File: config.mk
export PLATFORM = asap7
export DESIGN_NAME = sub_unit_param
export DESIGN_NICKNAME = d
export VERILOG_FILES = /design/src/rtl/sub_unit_param.sv
export SDC_FILE = /design/constraint.sdc
export NUM_CORES = 1
export LEC_CHECK = 0
export BUFFER_PORTS_ARGS = -buffer_cell BUFx4_ASAP7_75t_R
export CAP_MARGIN = 20
export CORE_AREA = 1 1 30 15.8
export CORNER = BC
export DETAILED_ROUTE_END_ITERATION = 8
export DIE_AREA = 0 0 31 16.8
export MAX_ROUTING_LAYER = M5
export PLACE_DENSITY_LB_ADDON = 0.15
export SETUP_SLACK_MARGIN = 30.0
export SLEW_MARGIN = 20
export SYNTH_ARGS = -nofsm -noshare
export SYNTH_HDL_FRONTEND = slang
export SYNTH_SLANG_ARGS = --single-unit
export TNS_END_PERCENT = 30
File: constraint.sdc
# times in ps, capacitances in fF
create_clock -name clk -period 530 [get_ports clk]
set_input_delay 106 -clock clk [delete_from_list [all_inputs] [get_ports clk]]
set_output_delay 106 -clock clk [all_outputs]
set_load 1 [all_outputs]
File: src/rtl/sub_unit_param.sv
// sub_unit_param: clocked, parametrised subtractor with a peer ack handshake.
// Captures a/b/mode on start, waits for all peers to grant (bounded by
// ACK_TIMEOUT), then registers the result in one of four subtraction modes.
// While idle it echoes peer_working back as ack_to_peer.
//
// Ports:
//   clk, rst      clock and synchronous active-high reset
//   start         operation request, honoured only in IDLE
//   a, b, mode    operands and subtraction mode, captured on accepted start
//   ack_in        per-peer grant, all bits must be high to proceed
//   peer_working  per-peer busy flags, acknowledged while idle
//   ack_to_peer   registered grant back to each peer
//   working       high while in REQ or EXEC
//   done          one-cycle completion pulse
//   timeout_err   qualifies done: 1 when the ack wait was aborted
//   result        last successful result
//   borrow        unsigned a<b of the last successful op
//   overflow      saturation/clamp of the last successful op
module sub_unit_param #(
    parameter int unsigned WIDTH       = 64,
    parameter int unsigned N_PEERS     = 3,
    parameter int unsigned ACK_TIMEOUT = 15
) (
    input  logic               clk,
    input  logic               rst,
    input  logic               start,
    input  logic [WIDTH-1:0]   a,
    input  logic [WIDTH-1:0]   b,
    input  logic [1:0]         mode,
    input  logic [N_PEERS-1:0] ack_in,
    input  logic [N_PEERS-1:0] peer_working,
    output logic [N_PEERS-1:0] ack_to_peer,
    output logic               working,
    output logic               done,
    output logic               timeout_err,
    output logic [WIDTH-1:0]   result,
    output logic               borrow,
    output logic               overflow
);

    localparam int unsigned CNT_W = 8;

    localparam logic [1:0] S_IDLE = 2'd0;
    localparam logic [1:0] S_REQ  = 2'd1;
    localparam logic [1:0] S_EXEC = 2'd2;
    localparam logic [1:0] S_DONE = 2'd3;

    logic [1:0]       state;
    logic [1:0]       next_state;
    logic [CNT_W-1:0] wait_cnt;
    logic [WIDTH-1:0] a_q;
    logic [WIDTH-1:0] b_q;
    logic [1:0]       mode_q;

    logic             all_ack;
    logic             limit_hit;
    logic             abort_c;
    logic [WIDTH:0]   diff_c;
    logic             lt_c;
    logic [WIDTH-1:0] res_c;
    logic             ovf_c;

    assign all_ack   = &ack_in;
    assign limit_hit = (wait_cnt == CNT_W'(ACK_TIMEOUT));
    // Acks arriving on the limit cycle take priority over the abort.
    assign abort_c   = (state == S_REQ) && !all_ack && limit_hit;

    // Next-state logic
    always_comb begin
        next_state = state;
        unique case (state)
            S_IDLE: if (start) next_state = S_REQ;
            S_REQ: begin
                if (all_ack)        next_state = S_EXEC;
                else if (limit_hit) next_state = S_DONE;
            end
            S_EXEC: next_state = S_DONE;
            S_DONE: next_state = S_IDLE;
            default: next_state = S_IDLE;
        endcase
    end

    // Subtraction datapath on the captured operands; diff_c MSB is the borrow.
    always_comb begin
        diff_c = {1'b0, a_q} - {1'b0, b_q};
        lt_c   = diff_c[WIDTH];
        res_c  = diff_c[WIDTH-1:0];
        ovf_c  = 1'b0;
        unique case (mode_q)
            2'b00: ;
            2'b01: begin
                if (lt_c) begin
                    res_c = '0;
                    ovf_c = 1'b1;
                end
            end
            2'b10: begin
                // Signed overflow only when operand signs differ and the
                // difference flips away from a's sign.
                if ((a_q[WIDTH-1] != b_q[WIDTH-1]) && (diff_c[WIDTH-1] != a_q[WIDTH-1])) begin
                    ovf_c = 1'b1;
                    res_c = a_q[WIDTH-1] ? {1'b1, {(WIDTH-1){1'b0}}}
                                         : {1'b0, {(WIDTH-1){1'b1}}};
                end
            end
            2'b11: begin
                if (lt_c) res_c = b_q - a_q;
            end
            default: ;
        endcase
    end

    // State, counter, operand capture and registered outputs
    always_ff @(posedge clk) begin
        if (rst) begin
            state       <= S_IDLE;
            wait_cnt    <= '0;
            a_q         <= '0;
            b_q         <= '0;
            mode_q      <= '0;
            ack_to_peer <= '0;
            working     <= 1'b0;
            done        <= 1'b0;
            timeout_err <= 1'b0;
            result      <= '0;
            borrow      <= 1'b0;
            overflow    <= 1'b0;
        end else begin
            state       <= next_state;
            working     <= (next_state == S_REQ) || (next_state == S_EXEC);
            done        <= (next_state == S_DONE);
            timeout_err <= abort_c;
            // Idle echo of peer busy flags; a start in the same cycle wins.
            ack_to_peer <= ((state == S_IDLE) && !start) ? peer_working : '0;

            unique case (state)
                S_IDLE: begin
                    wait_cnt <= '0;
                    if (start) begin
                        a_q    <= a;
                        b_q    <= b;
                        mode_q <= mode;
                    end
                end
                S_REQ: wait_cnt <= wait_cnt + CNT_W'(1);
                S_EXEC: begin
                    result   <= res_c;
                    borrow   <= lt_c;
                    overflow <= ovf_c;
                end
                default: ;
            endcase
        end
    end

endmodule

==> reports/results.tsv, run 1 <==
stage	metric	value	unit
status	status	finished, final reports clean	
setup_path	end_kind	flop	
finish	drive_gt1_frac	0.442	
logic_synthesis	yosysSeqAreaShare	0.225	
logic_synthesis	synth_fa_ha_area_frac	0.0163	
setup_path	cp_slowest_cell	DFFHQNx1	
detailed_routing	ant_nets	0	
grt	grt_pass1_wl	11100	µm
detailed_routing	drt_iter0_drc	916	
logic_synthesis	synthesis.area	275	µm²
grt	grt_pass1_vias	20037	
setup_path	required	583	ps
grt	gr-total-overflow	0	
logic_synthesis	synthCells	2319	
clocking	cts_tree	done	
logic_synthesis	synthXorXnorAreaFrac	0.0982	
sta	rsz0062_at_grt	no	
detailed_routing	wirelength	7550	µm
detailed_routing	wl_per_cell	2.92	µm
clocking	hold_buffers	0	
setup_path	path_cells	INVx2, FAx1, MAJx2, OA211x2, OR2x2, AOI221x1, OA222x2, AO21x2, AND2x2, AOI21x1, BUFx3, AO221x2, OA211x2	
sta	tns	0	ps
power_and_ir_drop	sw_frac_of_total	0.391	
setup_path	cp-start-kind	flop	
setup_path	slowest_delay	59	ps
detailed_routing	dr_wl_m4	1630	µm
logic_synthesis	ys_ff_latch	212	
power_and_ir_drop	p_sw	1.10	mW
sta	fmax	2240	MHz
logic_synthesis	ys_types	50	
logic_synthesis	synth_nets	2460	
place	routabilityCongestion	0.775	
setup_path	timing.rr.end	result[41]	
die	boundaryPins	211	
place	hpwl	6070	µm
die	fp.dieW	31	µm
die	die_h	16.8	µm
min_path	min_from	result[53]	
logic_synthesis	ys.flop_type	DFFHQNx1	
finish	n_antenna_cell	0	
finish	finalNetCount	2586	
sta	hold_violations	0	
sta	min_period	446	ps
min_path	min_to	result[53]	
setup_path	regToRegSetupSlack	84	ps
power_and_ir_drop	leakage	204	nW
finish	syn_to_final_growth	8.05	%
clocking	cts.sinks	212	
power_and_ir_drop	power_frac_seq	0.264	
detailed_routing	vias	23489	
setup_path	cp_data_arrival_time	499	ps
logic_synthesis	ys_async_sr_fraction	0	
detailed_routing	route.detailed.drc	0	
clocking	path_clk_slew	16	ps
die	rows	54	
setup_path	worstPathMaxFanout	22	
min_path	hold_class	reg2reg	
detailed_routing	wl_m2	2810	µm
die	start_util	0.652	
clocking	clock_latency	65	ps
clocking	post_cts_resized	0	
sta	period_share	0.841	
die	core_area	422	µm²
power_and_ir_drop	comb_power_share	0.585	
grt	grt_max_degree	69	
finish	final_util	0.704	
sta	finalMaxSlewViolations	0	
place	numPortBuffers	210	
setup_path	r2r-start	b_q[1]	
detailed_routing	drt-pass1-iter-count	5	
grt	grt_use_total	0.218	
power_and_ir_drop	total_power	2.80	mW
detailed_routing	m3_length	2940	µm
clocking	clk_path_buf_depth	3	
power_and_ir_drop	p_int	1.71	mW
setup_path	crit_top_cell	OA211x2	
clocking	htreeDepth	1	
clocking	cts_buffers	12	
die	die_area	521	µm²
sta	relSlewSlack	0.391	
power_and_ir_drop	clkPwrFrac	0.152	
logic_synthesis	synth-simple-area-share	0.233	
setup_path	critical_path_class	reg2reg	
power_and_ir_drop	power_density	9430	mW/mm²
logic_synthesis	synth_comb_area_leader	compound AO/OA/AOI/OAI gates	
power_and_ir_drop	vdd_ir_drop_max	0.00332	V
sta	finalClockSkew	6.89	ps
logic_synthesis	synth_compound_area_frac	0.355	
clocking	root_buffer	BUFx8	
setup_path	reg2reg_depth	13	
place	place_inst	2567	
finish	instances_no_fill	2585	
sta	tightest_slew	195	ps
min_path	hold_depth	1	
detailed_routing	vias_per_cell	9.09	
sta	setup_viol	0	
run	maxCapViolations	0	
logic_synthesis	synth_warnings	1	
clocking	postCtsSetupBuffers	0	
logic_synthesis	avgSynthCellArea	0.119	µm²
==> state kept, by name, summed over array words and instances (netlist names) <==
name         count
a_q             64
ack_to_peer      3
b_q             64
borrow           1
done             1
mode_q           2
overflow         1
result          64
state            2
timeout_err      1
wait_cnt         8
working          1
==> worst max-delay path by stage <==
| stage | startpoint | cells past startpoint | slack (ps) | endpoint |
|---|---|---|---|---|
| after global routing | b_q[1] | 13 | 78 | result[41] |
| after CTS | b_q[1] | 13 | 96 | result[42] |
| after global placement | b_q[1] | 13 | 107 | result[42] |
| after floorplan | a_q[1] | 13 | 177 | result[58] |
| after detailed placement | b_q[1] | 13 | 98 | result[41] |
| final | b_q[1] | 13 | 84 | result[41] |
==> cells in the mapped netlist (8+ instances only) <==
cell type,n,area share
AOI21x1,38,0.016
BUFx6f,9,0.0048
OR3x1,36,0.011
NAND2x1,237,0.075
AO32x1,28,0.012
DFFHQNx1,212,0.22
AO22x1,35,0.017
XOR2x2,61,0.036
AND4x1,30,0.011
OA31x2,8,0.0064
AO221x1,73,0.039
OAI21x1,35,0.015
OA21x2,92,0.034
AOI22x1,9,0.0048
AND2x2,217,0.069
OR2x2,51,0.016
BUFx2,100,0.026
OA211x2,229,0.097
INVx1,245,0.039
OR4x1,15,0.0056
XNOR2x2,101,0.059
AOI211x1,13,0.0083
AO221x2,9,0.0052
AOI221x1,19,0.014
AND3x1,78,0.025
AO21x1,215,0.068
NOR2x1,31,0.0099
MAJx2,31,0.015
==> metrics by stage <==
step           hold WS (ps)  area (µm²)  worst slack (ps)
6_report               43.6         297              84.2
5_1_grt                45.5         297              77.8
4_1_cts                43.4         297              96.5
3_5_place_dp           43.2         293              97.8
3_3_place_gp           43.2         293               107
2_1_floorplan          39.1         275               177
==> cells in the final DEF, fill, tap and decap left out, drive strengths merged, types with 13 or more instances in the layout <==
cell type  instances
AND2             223
AND3              79
AND4              34
AO21             217
AO22              36
AO221             82
AO32              28
AOI21             38
AOI211            13
AOI221            19
BUF              244
DFFHQN           212
INV              247
MAJ               31
NAND2            238
NOR2              31
OA21              92
OA211            229
OAI21             35
OR2               51
OR3               36
OR4               15
XNOR2            107
XOR2              61
==> worst max-delay path, delay by kind of cell, from the launching register on <==
kind	cells	cell delay [ps]
buffers and inverters	2	48
adder cells (fa/ha/maj)	2	54
AND/OR/NAND/NOR	2	55
flip-flops	1	59
AO/OA/AOI/OAI	7	204
==> cell type report <==
cell class,instances,area [µm²]
multi-input combinational,1746,193
fill,2241,125
sequential,212,61.8
timing repair buffer,227,23.2
inverter,246,10.8
clock buffer,17,4.02
tap,136,3.97
clock inverter,1,0.0729
==> routing by layer <==
metal  part of all wire  vias up  global-route usage
M1                    -     8515                   -
M2                 0.37    12339               0.448
M3                 0.39     2419               0.273
M4                 0.22      216              0.0850
M5                0.023        0              0.0196
M6                    0        0                   -
M7                    0        -                   -
==> power by group through the flow <==
| stage | combinational, mW | sequential (mW) | clock, mW |
|---|---|---|---|
| 2_1_floorplan | 1.40 | 0.733 | 0 |
| 3_3_place_gp | 1.59 | 0.757 | 0 |
| 3_5_place_dp | 1.60 | 0.759 | 0 |
| 4_1_cts | 1.60 | 0.740 | 0.423 |
| 5_1_grt | 1.67 | 0.743 | 0.442 |
| 6_report | 1.64 | 0.739 | 0.425 |
==> cells by family after synthesis <==
| logic type | Yosys count |
|---|---|
| AND/OR/NAND/NOR | 714 |
| AO/OA/AOI/OAI | 831 |
| XOR/XNOR | 168 |
| buffers and inverters | 361 |
| flip-flops | 212 |
| adder cells (fa/ha/maj) | 33 |
No activity file was read; power rests on OpenSTA's default activity.
==> run 2, diff against run 1 <==
--- a/config.mk
+++ b/config.mk
@@ -7,10 +7,10 @@
 export LEC_CHECK = 0
 export BUFFER_PORTS_ARGS = -buffer_cell BUFx4_ASAP7_75t_R
 export CAP_MARGIN = 20
-export CORE_AREA = 1 1 30 15.8
+export CORE_AREA = 1 1 32.8 17.2
 export CORNER = BC
 export DETAILED_ROUTE_END_ITERATION = 8
-export DIE_AREA = 0 0 31 16.8
+export DIE_AREA = 0 0 33.8 18.2
 export MAX_ROUTING_LAYER = M5
 export PLACE_DENSITY_LB_ADDON = 0.15
 export SETUP_SLACK_MARGIN = 30.0
==> constraint.sdc (replaced) <==
# times in ps, capacitances in fF
create_clock -name clk -period 410 [get_ports clk]
set_input_delay 82 -clock clk [delete_from_list [all_inputs] [get_ports clk]]
set_output_delay 82 -clock clk [all_outputs]
set_load 1 [all_outputs]
==> run 2 against run 1 <==
  * Clock skew is 0.83 ps higher
  * Clock-buffer cell count is 2 higher
  * Non-clock buffer count is 56 higher
  * Highest routed layer unchanged
  * First-iteration DRC count is 12% lower
==> reports/results.tsv, run 2 (synthesis gave the netlist of run 1 again) <==
stage	metric	value	unit	change
finish	reg_top3	a_q x64, b_q x64, result x64		unchanged
setup_path	cp_slowest_cell	DFFHQNx1		unchanged
grt	grt_pass1_wl	11500	µm	was 11100 µm
grt	grt_max_degree	63		was 69
finish	n_antenna_cell	0		unchanged
finish	layout_common_cells	INVx1 (243), NAND2x1 (237), OA211x2 (229)		was INVx1 (244), NAND2x1 (237), OA211x2 (229)
sta	whs	34.5	ps	was 43.6 ps
die	die_area	615	µm²	was 521 µm²
finish	drive_gt1_frac	0.458		was 0.442
setup_path	required	461	ps	was 583 ps
clocking	clk_path_buf_depth	3		unchanged
clocking	cts_tree	done		unchanged
sta	fmax	2640	MHz	was 2240 MHz
clocking	hold_buffers	0		unchanged
sta	setup_ws	31.6	ps	was 84.2 ps
sta	period_share	0.923		was 0.841
grt	grt_pass1_vias	20198		was 20.0k
sta	finalMaxSlewViolations	0		unchanged
place	hpwl	6320	µm	was 6070 µm
setup_path	r2r-start	a_q[40]		was b_q[1]
setup_path	crit_buf_inv	1		was 2
detailed_routing	vias_per_cell	8.85		was 9.09
clocking	path_clk_slew	16	ps	about the same
detailed_routing	ant_nets	0		unchanged
setup_path	worstPathMaxFanout	9		was 22
clocking	clock_latency	67	ps	was 65 ps
setup_path	cp-start-kind	flop		unchanged
sta	relSlewSlack	0.385		was 0.391
detailed_routing	wirelength	7870	µm	was 7550 µm
die	fp.dieW	33.8	µm	was 31 µm
min_path	hold_class	in2reg		was reg2reg
setup_path	end_kind	flop		unchanged
grt	gr-total-overflow	0		unchanged
power_and_ir_drop	leakage	211	nW	was 204 nW
detailed_routing	dr_wl_m4	1550	µm	was 1630 µm
place	place_inst	2617		was 2567
sta	min_period	378	ps	was 446 ps
clocking	cts.sinks	212		unchanged
setup_path	critical_path_class	reg2reg		unchanged
finish	syn_to_final_growth	10.4	%	was 8.05%
place	numPortBuffers	210		unchanged
power_and_ir_drop	vdd_ir_drop_max	0.00398	V	was 0.00332 V
grt	grt_use_total	0.193		was 0.218
clocking	cts_buffers	13		was 12
die	boundaryPins	211		unchanged
finish	design_area	304	µm²	was 297 µm²
die	core_area	506	µm²	was 422 µm²
finish	final_util	0.600		was 0.704
finish	finalNetCount	2643		was 2586
setup_path	cp_data_arrival_time	429	ps	was 499 ps
sta	setup_viol	0		unchanged
setup_path	path_cells	INVx1, OA211x2, AO21x1, AO221x1, AO21x1, AO32x1, AO211x2, AO22x2, AO21x1, OA221x2, AOI221x1		was INVx2, FAx1, MAJx2, OA211x2, OR2x2, AOI221x1, OA222x2, AO21x2, AND2x2, AOI21x1, BUFx3, AO221x2, OA211x2
sta	tightest_slew	197	ps	was 195 ps
sta	tns	0	ps	unchanged
setup_path	regToRegSetupSlack	32	ps	was 84 ps
min_path	hold_depth	2		was 1
detailed_routing	wl_per_cell	2.96	µm	was 2.92 µm
min_path	min_to	ack_to_peer[0]		was result[53]
finish	final_common_cell	INVx1		unchanged
finish	instances_no_fill	2657		was 2585
place	routabilityCongestion	0.780		was 0.775
die	start_util	0.544		was 0.652
detailed_routing	drt-pass1-iter-count	5		unchanged
clocking	htreeDepth	1		unchanged
place	post_dp_cell_area	297	µm²	was 293 µm²
detailed_routing	route.detailed.drc	0		unchanged
sta	rsz0062_at_grt	yes		was no
setup_path	cp_top_family	compound AO/OA/AOI/OAI gates		unchanged
finish	fillers	2785		was 2241
detailed_routing	m3_length	2990	µm	was 2940 µm
detailed_routing	wl_m2	3150	µm	was 2810 µm
status	status	finished, final reports clean		unchanged
setup_path	reg2reg_depth	11		was 13
sta	finalClockSkew	7.72	ps	was 6.89 ps
detailed_routing	drt_iter0_drc	802		was 916
min_path	min_from	peer_working[0]		was result[53]
die	rows	59		was 54
sta	hold_violations	0		unchanged
detailed_routing	vias	23523		about the same
place	dp_worst_setup_slack	12.7	ps	was 97.8 ps
setup_path	slowest_delay	55	ps	was 59 ps
run	maxCapViolations	0		unchanged
power_and_ir_drop	power_density	12200	mW/mm²	was 9430 mW/mm²
power_and_ir_drop	total_power	3.71	mW	was 2.80 mW
setup_path	crit_top_cell	AO21x1		was OA211x2
die	die_h	18.2	µm	was 16.8 µm
clocking	root_buffer	BUFx8		unchanged
setup_path	timing.rr.end	result[58]		was result[41]
[run 2: cell count changes in the layout (fill, tap and decap cells not counted), sizes merged]
cell / previous run / this run
BUF: 244 / 302
INV: 247 / 249
[run 2: power breakdown]
| part | internal, mW | switching [mW] |
|---|---|---|
| clock network | 0.286 | 0.300 |
| registers | 0.859 | 0.0820 |
| logic | 1.12 | 1.07 |
| total | 2.26 | 1.45 |
[run 2: metal layers]
metal	GRT usage	up-vias	share of wire
M3	0.234	2244	0.38
M5	0.0178	0	0.023
M1	-	8631	-
M4	0.0788	209	0.20
M6	-	0	0
M2	0.400	12439	0.40
M7	-	-	0
[run 2: timing repair]
action / 4_1_cts / 5_1_grt
cloned: 0 / 0
resized for setup: 2 / 15
setup endpoints to repair: 42 / 42
pin swaps: 1 / 8
setup buffers: 5 / 13
[run 2: worst max-delay path by stage]
stage,cells past startpoint,from,slack (ps),to
2_1_floorplan,13,a_q[1],57,result[58]
3_3_place_gp,14,b_q[0],19,result[13]
3_5_place_dp,14,b_q[0],13,result[13]
4_1_cts,15,a_q[0],30,result[58]
5_1_grt,15,b_q[0],25,result[37]
6_report,11,a_q[40],32,result[58]
[run 2: cell type report]
cell class	count	area (µm²)	area share
inverters	246	10.8	0.0356
multi-input cells	1746	194	0.637
well taps	148	4.32	0.0142
clock inverters	3	0.321	0.00106
clock buffers	19	4.26	0.0140
repair buffers	283	28.5	0.0940
flip-flops and latches	212	61.9	0.204
[run 2: worst reg2reg max path, delay by kind of cell (launching register included)]
family / cells / stage delay, ps
compound gates: 10 / 283
buf+inv: 1 / 27
flops: 1 / 55
==> run 3, diff against run 2 <==
--- a/config.mk
+++ b/config.mk
@@ -7,13 +7,14 @@
 export LEC_CHECK = 0
 export BUFFER_PORTS_ARGS = -buffer_cell BUFx4_ASAP7_75t_R
 export CAP_MARGIN = 20
-export CORE_AREA = 1 1 32.8 17.2
+export CORE_AREA = 0.8 0.8 32.6 17
 export CORNER = BC
 export DETAILED_ROUTE_END_ITERATION = 8
-export DIE_AREA = 0 0 33.8 18.2
+export DIE_AREA = 0 0 33.4 17.8
 export MAX_ROUTING_LAYER = M5
 export PLACE_DENSITY_LB_ADDON = 0.15
 export SETUP_SLACK_MARGIN = 30.0
+export SKIP_CTS_REPAIR_TIMING = 1
 export SLEW_MARGIN = 20
 export SYNTH_ARGS = -nofsm -noshare
 export SYNTH_HDL_FRONTEND = slang
==> run 3 against run 2 <==
  * Via count rose by 0.34%
  * Sequential share of layout area rose by 0.068 points
  * Wire length rose by 0.15%
  * Non-clock buffer count fell by 14
  * Core utilization barely moved
  * Clock-buffer cell count rose by 1
  * Maximum frequency barely moved
  * Global-route usage rose by 0.37 points
  * Critical path depth rose by 4
==> reports/results.tsv, run 3 (synthesis gave the netlist of run 1 again) <==
stage	metric	value	unit	change
place	numPortBuffers	210		unchanged
setup_path	timing.rr.end	result[53]		was result[58]
finish	multi_input_area	194	µm²	unchanged
finish	finalNetCount	2629		was 2643
die	core_area	506	µm²	unchanged
run	maxCapViolations	0		unchanged
detailed_routing	wirelength	7880	µm	was 7870 µm
grt	gr-total-overflow	0		unchanged
setup_path	cp-endpoint	result[53]		was result[58]
finish	reg_top3	a_q x64, b_q x64, result x64		unchanged
die	die_h	17.8	µm	was 18.2 µm
sta	fmax	2640	MHz	about the same
clocking	root_buffer	BUFx8		unchanged
sta	finalMaxSlewViolations	0		unchanged
setup_path	end_kind	flop		unchanged
detailed_routing	vias	23602		was 23.5k
setup_path	cp.depth	15		was 11
detailed_routing	ant_nets	0		unchanged
sta	rsz0062_at_grt	yes		unchanged
min_path	hold_class	in2reg		unchanged
die	rows	59		unchanged
place	post_dp_cell_area	295	µm²	was 297 µm²
setup_path	crit_buf_inv	3		was 1
setup_path	cp-start-kind	flop		unchanged
setup_path	cp_data_arrival_time	428	ps	was 429 ps
sta	relSlewSlack	0.338		was 0.385
detailed_routing	vias_per_cell	8.93		was 8.85
clocking	clk_path_buf_depth	3		unchanged
sta	period_share	0.922		was 0.923
detailed_routing	wl_per_cell	2.98	µm	was 2.96 µm
status	status	finished, final reports clean		unchanged
clocking	cts_tree	done		unchanged
sta	setup_viol	0		unchanged
grt	grt_use_total	0.197		was 0.193
die	fp.dieW	33.4	µm	was 33.8 µm
finish	drive_gt1_frac	0.460		was 0.458
detailed_routing	top_layer	M5		unchanged
sta	tightest_slew	212	ps	was 197 ps
power_and_ir_drop	leakage	211	nW	about the same
sta	finalClockSkew	9.29	ps	was 7.72 ps
min_path	min_from	peer_working[0]		unchanged
setup_path	path_cells	BUFx3, AND2x2, FAx1, MAJx2, OA211x2, OR2x2, AOI221x1, OA222x2, AO21x2, BUFx3, NAND2x2, BUFx12f, OR4x1, OA211x2, AOI221x1		was INVx1, OA211x2, AO21x1, AO221x1, AO21x1, AO32x1, AO211x2, AO22x2, AO21x1, OA221x2, AOI221x1
die	die_area	595	µm²	was 615 µm²
grt	grt_pass1_wl	11500	µm	about the same
finish	design_area	304	µm²	about the same
setup_path	cp_top_family	compound AO/OA/AOI/OAI gates		unchanged
finish	syn_to_final_growth	10.3	%	was 10.4%
setup_path	slowest_delay	48	ps	was 55 ps
setup_path	reg2reg_depth	15		was 11
grt	grt_max_degree	71		was 63
setup_path	crit_start	a_q[0]		was a_q[40]
die	start_util	0.544		unchanged
power_and_ir_drop	power_density	12500	mW/mm²	was 12200 mW/mm²
detailed_routing	drt-pass1-iter-count	4		was 5
setup_path	required	460	ps	was 461 ps
detailed_routing	drt_iter0_drc	879		was 802
clocking	path_clk_slew	14	ps	was 16 ps
setup_path	regToRegSetupSlack	32	ps	about the same
clocking	htreeDepth	1		unchanged
finish	final_common_cell	INVx1		unchanged
setup_path	worstPathMaxFanout	31		was 9
finish	n_antenna_cell	0		unchanged
setup_path	r2r-start	a_q[0]		was a_q[40]
detailed_routing	wl_m2	3260	µm	was 3150 µm
finish	fillers	2748		was 2785
sta	whs	33.8	ps	was 34.5 ps
place	routabilityCongestion	0.750		was 0.780
grt	grt_pass1_vias	19921		was 20.2k
finish	layout_common_cells	INVx1 (242), NAND2x1 (237), OA211x2 (229)		was INVx1 (243), NAND2x1 (237), OA211x2 (229)
detailed_routing	route.detailed.drc	0		unchanged
sta	min_period	378	ps	about the same
clocking	cts_buffers	13		unchanged
power_and_ir_drop	vdd_ir_drop_max	0.00415	V	was 0.00398 V
die	boundaryPins	211		unchanged
sta	tns	0	ps	unchanged
power_and_ir_drop	total_power	3.79	mW	was 3.71 mW
setup_path	cp_slowest_cell	DFFHQNx2		was DFFHQNx1
detailed_routing	dr_wl_m4	1500	µm	was 1550 µm
sta	hold_violations	0		unchanged
clocking	cts.sinks	212		unchanged
clocking	clock_latency	69	ps	was 67 ps
finish	seq_area	62.0	µm²	was 61.9 µm²
place	hpwl	6280	µm	was 6320 µm
detailed_routing	m3_length	2950	µm	was 2990 µm
setup_path	critical_path_class	reg2reg		unchanged
-- run 3: cell types whose count changed in the layout (fill, tap and decap cells not counted), moves of 2 or more --
cell	before	now
BUFx12	0	3
BUFx2	4	2
BUFx3	60	51
BUFx6f	12	6
DFFHQNx1	209	197
DFFHQNx2	3	15
-- run 3: power by group --
part / internal, mW / switching [mW]
clock: 0.358 / 0.304
sequential: 0.860 / 0.0927
combinational: 1.11 / 1.07
-- run 3: area by class of cell --
| type | instances | area share |
|---|---|---|
| clock buffers | 20 | 0.0171 |
| well taps | 148 | 0.0142 |
| inverters | 246 | 0.0356 |
| flip-flops and latches | 212 | 0.204 |
| clock inverters | 2 | 0.00163 |
| multi-input cells | 1746 | 0.638 |
| repair buffers | 269 | 0.0893 |
-- run 3: worst min path at each step --
stage                     endpoint  slack [ps]  depth (start not counted)
CTS                 ack_to_peer[1]          29                          2
global route        ack_to_peer[2]          30                          2
finish              ack_to_peer[0]          34                          2
global placement         result[4]          43                          1
floorplan               result[28]          39                          1
detailed placement       result[4]          44                          1
-- run 3: metal layers --
layer / vias up / GRT usage
M7: - / -
M6: 0 / -
M5: 0 / 0.0166
M4: 219 / 0.0794
M3: 2228 / 0.232
M2: 12552 / 0.422
M1: 8603 / -
-- run 3: per-stage QoR --
stage	std cells	util	setup WS, ps
detailed placement	2592	0.583	25.7
CTS	2614	0.594	18.5
global route	2643	0.600	27.1
global placement	2592	0.583	30.5
finish	2643	0.600	31.9
floorplan	2319	-	57.0
